## src/rtl/wb_queue.sv

```systemverilog
// Write-back queue feeding the register file write port (regW/wrA/wrD).
// Buffers results, drains one per clock, and exposes a pending scoreboard plus read-port bypass.

module wb_byp #(
  parameter int DEPTH = 4
) (
  input  logic                   [4:0] ra,
  input  logic       [DEPTH-1:0]       age_vld,
  input  logic       [DEPTH-1:0][4:0]  age_addr,
  input  logic       [DEPTH-1:0][31:0] age_data,
  input  logic                         regW,
  input  logic                   [4:0] wrA,
  input  logic                  [31:0] wrD,
  output logic                         hit,
  output logic                  [31:0] data
);
  // Entries are age-ordered oldest first, so a later match overrides; the output stage is oldest of all.
  always_comb begin
    hit  = 1'b0;
    data = '0;
    if (ra != 5'd0) begin
      if (regW && (wrA == ra)) begin
        hit  = 1'b1;
        data = wrD;
      end
      for (int j = 0; j < DEPTH; j++) begin
        if (age_vld[j] && (age_addr[j] == ra)) begin
          hit  = 1'b1;
          data = age_data[j];
        end
      end
    end
  end
endmodule

module wb_queue #(
  parameter int DEPTH = 4,
  parameter int CW    = 3
) (
  input  logic          clk,
  input  logic          rst,
  input  logic          in_valid,
  output logic          in_ready,
  input  logic [4:0]    in_addr,
  input  logic [31:0]   in_data,
  input  logic          wb_hold,
  output logic          regW,
  output logic [4:0]    wrA,
  output logic [31:0]   wrD,
  input  logic [4:0]    r1A,
  input  logic [4:0]    r2A,
  output logic          byp1_hit,
  output logic [31:0]   byp1_data,
  output logic          byp2_hit,
  output logic [31:0]   byp2_data,
  output logic [31:0]   pending,
  output logic [CW-1:0] count
);
  localparam int AW = (DEPTH > 1) ? $clog2(DEPTH) : 1;

  typedef struct packed {
    logic [4:0]  addr;
    logic [31:0] data;
  } wb_ent_t;

  wb_ent_t       q [DEPTH];
  logic [AW-1:0] wptr, rptr;
  logic          push, pop;

  assign in_ready = ~rst & (count < CW'(DEPTH));
  // Writes to r0 are accepted but dropped so they never occupy a slot.
  assign push     = in_valid & in_ready & (in_addr != 5'd0);
  assign pop      = ~wb_hold & (count != '0);

  always_ff @(posedge clk or posedge rst) begin
    if (rst) begin
      wptr  <= '0;
      rptr  <= '0;
      count <= '0;
      regW  <= 1'b0;
      wrA   <= '0;
      wrD   <= '0;
    end else begin
      if (push) wptr <= wptr + 1'b1;
      if (pop) begin
        rptr <= rptr + 1'b1;
        regW <= 1'b1;
        wrA  <= q[rptr].addr;
        wrD  <= q[rptr].data;
      end else begin
        regW <= 1'b0;
      end
      count <= count + CW'(push) - CW'(pop);
    end
  end

  always_ff @(posedge clk) begin
    if (push) q[wptr] <= '{addr: in_addr, data: in_data};
  end

  logic [DEPTH-1:0]       age_vld;
  logic [DEPTH-1:0][4:0]  age_addr;
  logic [DEPTH-1:0][31:0] age_data;

  // Slot j in age order lives at rptr+j; valid while j is below the occupancy.
  for (genvar j = 0; j < DEPTH; j++) begin : g_age
    assign age_vld[j]  = CW'(j) < count;
    assign age_addr[j] = q[rptr + AW'(j)].addr;
    assign age_data[j] = q[rptr + AW'(j)].data;
  end

  always_comb begin
    pending = '0;
    for (int j = 0; j < DEPTH; j++) begin
      if (age_vld[j]) pending[age_addr[j]] = 1'b1;
    end
    if (regW) pending[wrA] = 1'b1;
    pending[0] = 1'b0;
  end

  logic [1:0][4:0]  byp_ra;
  logic [1:0]       byp_hit;
  logic [1:0][31:0] byp_data;

  assign byp_ra = {r2A, r1A};

  for (genvar p = 0; p < 2; p++) begin : g_byp
    wb_byp #(.DEPTH(DEPTH)) u_byp (
      .ra       (byp_ra[p]),
      .age_vld  (age_vld),
      .age_addr (age_addr),
      .age_data (age_data),
      .regW     (regW),
      .wrA      (wrA),
      .wrD      (wrD),
      .hit      (byp_hit[p]),
      .data     (byp_data[p])
    );
  end

  assign byp1_hit  = byp_hit[0];
  assign byp1_data = byp_data[0];
  assign byp2_hit  = byp_hit[1];
  assign byp2_data = byp_data[1];
endmodule

```

## config.mk

```make
export PLATFORM = asap7
export DESIGN_NAME = wb_queue
export DESIGN_NICKNAME = d
export VERILOG_FILES = /design/src/rtl/wb_queue.sv
export SDC_FILE = /design/constraint.sdc
export NUM_CORES = 1
export LEC_CHECK = 0
export BUFFER_PORTS_ARGS = -buffer_cell BUFx2_ASAP7_75t_R
export CORE_ASPECT_RATIO = 0.8
export CORE_MARGIN = 1
export CORE_UTILIZATION = 61
export CORNER = BC
export CTS_CLUSTER_SIZE = 24
export DETAILED_ROUTE_END_ITERATION = 8
export PLACE_DENSITY = 0.83
export SETUP_SLACK_MARGIN = 30.0
export SLEW_MARGIN = 20
export SYNTH_ARGS = -nofsm -noshare
export SYNTH_HDL_FRONTEND = slang
export SYNTH_HIERARCHICAL = 1
export SYNTH_MINIMUM_KEEP_SIZE = 0
export SYNTH_SLANG_ARGS = --single-unit
```

## constraint.sdc

```tcl
# times in ps, capacitances in fF
create_clock -name clk -period 495 [get_ports clk]
set_input_delay 148.5 -clock clk [delete_from_list [all_inputs] [get_ports clk]]
set_output_delay 148.5 -clock clk [all_outputs]
set_load 1 [all_outputs]
```

# Word level (Yosys, flattened, before mapping)
# Memory sizes are Yosys's and may differ from the RTL's.
# Index checks and enable logic that the tools add are counted.
dict set report totals {
  input_bits 51
  mem_count 1
  word_cells 109
  ramBits 148
  output_inout_bits 140
  register_bits 45
}
# memory depth word_bits rd rd_ports_with_merged_regs wr line
set memory_table {}
lappend memory_table {q 4 37 4 0 1 66} ;# wb_ent_t q [DEPTH];
dict set report classes {
  order_cmp 15
  mux 42
  n_reduce_logical 19
  addsub 6
  n_eq_ne 10
  bitwise_logic 10
}
# op n
set ops {}
lappend ops {{2-to-1 mux 32 bit} 17}
lappend ops {{bitwise OR 32 bit} 4}
lappend ops {{equality test 5 bit} 10}
lappend ops {{< comparator 5 x 6 -> 1 bit, second input constant} 5}
lappend ops {{demux 1 bit (select 5 bit)} 5}
lappend ops {{greater-or-equal comparator 5 x 1 -> 1 bit, second input constant} 5}
lappend ops {{2-to-1 mux 1 bit} 20}
lappend ops {{logical AND 1 bit} 15}
lappend ops {{nonzero test 5 bit} 3}
lappend ops {{< comparator 1 x 3 -> 1 bit, first input constant} 2}
lappend ops {{< comparator 2 x 3 -> 1 bit, first input constant} 2}
lappend ops {{adder 2 x 1 -> 2 bit, second input constant} 2}
lappend ops {{adder 2 bit, second input constant} 2}
lappend ops {{AND 1 bit} 4}
lappend ops {{adder 3 x 1 -> 3 bit} 1}
lappend ops {{< comparator 3 bit, second input constant} 1}
lappend ops {{nonzero test 3 bit} 1}
lappend ops {{subtractor 3 x 1 -> 3 bit} 1}
lappend ops {{inverter 1 bit} 2}

# Depth between registers and ports, before layout
# An unclocked memory read counts as a cell.
dict set report depth {
  ltp_word 14
  ltp_mapped 12
  mapped_depth_nobuf 9
}

# Hierarchy
# Netlist, hierarchy kept.
# mod cells_per_inst instances area_each_um2 seq_area_each_um2
set by_module_without_submodules {}
lappend by_module_without_submodules {wb_queue 1580 1 189.205 60.215}
lappend by_module_without_submodules {wb_byp 372 2 42.734 0.000}

# Worst setup path before layout
# Ideal clock, no wire load.
dict set report synth_path {
  kind {reg2out}
  start {reg rptr[0]}
  end {out byp1_data[10]}
  arrival_ps 295.3
  path_stages_with_launch 11
  path_buffers 3
  required_ps 346.5
  slack_ps 51.2
  cell_sequence {DFFASRHQNx1 -> BUFx6f -> BUFx3 -> OA211x2 -> NOR2x1 -> INVx1 -> AO222x2 -> OR4x2 -> AND3x2 -> BUFx6f -> AO32x2}
}
# item line
set synth_rtl {}
lappend synth_rtl {{start, declared} 67} ;# logic [AW-1:0] wptr, rptr;
lappend synth_rtl {{start signal, assigned} 86} ;# rptr <= rptr + 1'b1;
lappend synth_rtl {{end, declared} 53} ;# output logic [31:0] byp1_data,

==> run metrics <==
pin count of the biggest net entering global routing 130; post-DP HPWL 5.773 mm; initial core utilization 0.6234; Final Max Slew Viols 0; Peak VDD IR 0.01040 V; ratio of cells with drive above 1 in the final layout 0.4105; IO Port Bufs 189; CTS root buffer BUFx8; Reg2Reg Capture Point wrD[28]; Ports 191; CP Launch Type flop; Mapped Cells 2324; RSZ-0062 raised after global routing true; Setup WS pre-CTS 9.384 ps; synthesized flop and latch total 193; post-DR vias/cell 9.778; final antenna-violating net count 0; vias in the first global route 22.03k; critical path arrival 401 ps; grt ovf 0; DRT iter0 DRCs 926; post-synth design cell area 274.7 µm²; Synth top cells by count AO21x1 (342), AND3x1 (173), BUFx2 (166), OA211x2 (161); LEAKAGE 0.2035 µW; fin crit share 1.110; Worst Tran Pin Value 235.5 ps; clock slew at reported path FFs 13 ps; setup ws final -54.43 ps; Worst EP required 347 ps; WHS Path Cells 2; top-area cell type share of the netlist area 0.1571; Total Nets Final 2546; Worst Skew 6.113 ps; Worst Hold End wrD[20]; first-pass GRT wire length 12.29 mm; CTS Hold Bufs 0; Area contributors post-synth DFFHQNx1 (16%), AO21x1 (11%), AO211x2 (6.9%); final core utilization 0.6919; yosys warns 34; H-tree levels 4; DIE HEIGHT 20.98 µm; CTS tree built; DR DRC count 0; leading area contributor after synthesis DFFHQNx1; final setup violation count 66; Vias 25.86k; placed cells 2552; GPL Wtd Cong 0.6499; Initial DRT Pass Iterations 7; Total Routing Usage GR 0.1800; CP endpoint kind primary output; syn_area_per_cell 0.1182 µm²; Seq/Total Area, Yosys 0.2192; Register Area 60.22 µm²; CTS Buf Count 17; Placed Area 284.3 µm²; relative slew slack 0.2641; R2R cell count 7; Layout Cell Area excl Fill 304.9 µm²; post-route minimum period 549.4 ps; min-delay src wrD[20]; die width 25.72 µm; worst skew pair latency 65 ps; Fmax 1.820 GHz; Async SR Flop Fraction 0.2332; synth unique cells 48; Power Total 8353 µW; final WL 8.623 mm; die area 539.7 µm²; clock net sink count 193; Max Cap Viol 0; Rows 69; Power Density 27400 mW/mm²; CTS max path bufs 2; failing checks setup timing; top-count cell post-synth AO21x1; Critical Path Fanout Max 106; routed length per instance 3.260 µm; reg2reg start rptr[0]; core area 440.6 µm²; layout filler cell count 2168; Post-synth top flop DFFHQNx1; Crit Path Class reg -> out; Multi-input gate area 188.4 µm²; Hold/Removal Path Class reg -> reg; Fin. Hold Viols 0; Cell Count, Final, Fillers Out 2645; Reg2Reg Setup Slack 196 ps; outcome complete, but fails checks; Area Overhead vs Synth 11.00%; diode count 0
-- what timing repair did --
item	in CTS	in global routing
setup endpoints to repair	97	81
pin swaps	35	50
gates resized for setup	132	51
cloned	12	6
setup buffers	22	20
-- where the power goes --
group / leakage, µW / internal (µW) / total [µW] / switching, µW
combinational: 0.167 / 2950 / 6160 / 3210
sequential: 0.0282 / 1150 / 1500 / 350
clock: 0.00780 / 421 / 697 / 276
-- per-stage QoR --
stage	hold WS, ps	TNS [ps]
after floorplan	46.91	0
after global placement	47.72	0
after detailed placement	47.81	0
after CTS	48.47	-993.9
after global routing	49.04	-1994
final	48.36	-2217
-- critical path: stages (launching register included) --
cell and delay, ps:
DFFASRHQNx1 46, BUFx3 19, BUFx3 19, BUFx6f 23
NAND2x1 43, OA211x2 23, AO21x1 16, AND5x1 29
AO21x1 13, AO32x2 21, BUFx3 13
-- cell usage in the layout (no fill, tap or decap), types with 7 or more instances in the layout --
master and instances:
AO21x1 341, AND3x1 168, OA211x2 161, NOR2x1 152
DFFHQNx1 148, NAND2x1 146, BUFx2 145, INVx1 136
AND5x1 123, BUFx3 116, AO211x2 81, OA21x2 80
AND2x2 78, OR2x2 71, BUFx6f 68, AO32x2 58
DFFASRHQNx1 45, TIEHIx1 45, AO32x1 38, XNOR2x2 36
AOI21x1 34, OR3x1 30, AO22x1 18, BUFx16f 17
AND2x4 14, NAND2x2 13, AO221x1 10, AND4x1 8
BUFx4f 8, BUFx12f 8, XNOR2x1 8, INVx3 7
NOR2x2 7
-- metal layers --
metal | routed length, µm | GRT usage | vias up
M4 | 1840 | 0.08187 | 502
M1 | - | - | 8863
M3 | 3910 | 0.3461 | 3236
M6 | 37 | 0.0001142 | 10
M7 | 11 | 0.001265 | -
M5 | 359 | 0.04601 | 45
M2 | 2464 | 0.4061 | 13210
-- cells by family (layout without fill, tap and decap cells) --
| logic type | after synthesis | after routing | share of synthesized area |
|---|---|---|---|
| other | 2 | 46 | 0.0003185 |
| DFF | 193 | 193 | 0.2192 |
| xor gates and xnor gates | 44 | 44 | 0.02612 |
| and+or+nand+nor | 840 | 840 | 0.2862 |
| buffers and inverters | 395 | 534 | 0.1042 |
| AOI/OAI and AO/OA | 848 | 848 | 0.3627 |
| adders and majority gates | 2 | 2 | 0.001221 |
-- sequential cells by signal, summed over array words and instances (netlist names) --
name and cells:
q 148, wrD 32, wrA 5, count 3, rptr 2, wptr 2, regW 1
-- how the worst max path moves through the flow --
stage	start	end	depth (start not counted)
after global routing	rptr[0]	byp2_data[29]	10
final	rptr[0]	byp2_data[29]	10
after global placement	r2A[0]	byp2_data[30]	8
after detailed placement	r2A[0]	byp2_data[30]	8
after CTS	rptr[0]	byp2_data[14]	13
after floorplan	rptr[0]	byp1_data[10]	10
-- area by class of cell --
| type | count | area share |
|---|---|---|
| clock buffer | 22 | 0.02271 |
| clock inverter | 10 | 0.004638 |
| tap | 138 | 0.01320 |
| tie | 46 | 0.006599 |
| sequential | 193 | 0.1975 |
| inverter | 151 | 0.02319 |
| multi-input combinational | 1734 | 0.6179 |
| timing repair buffer | 351 | 0.1142 |
Note: power is estimated with default switching activity, not from simulation.
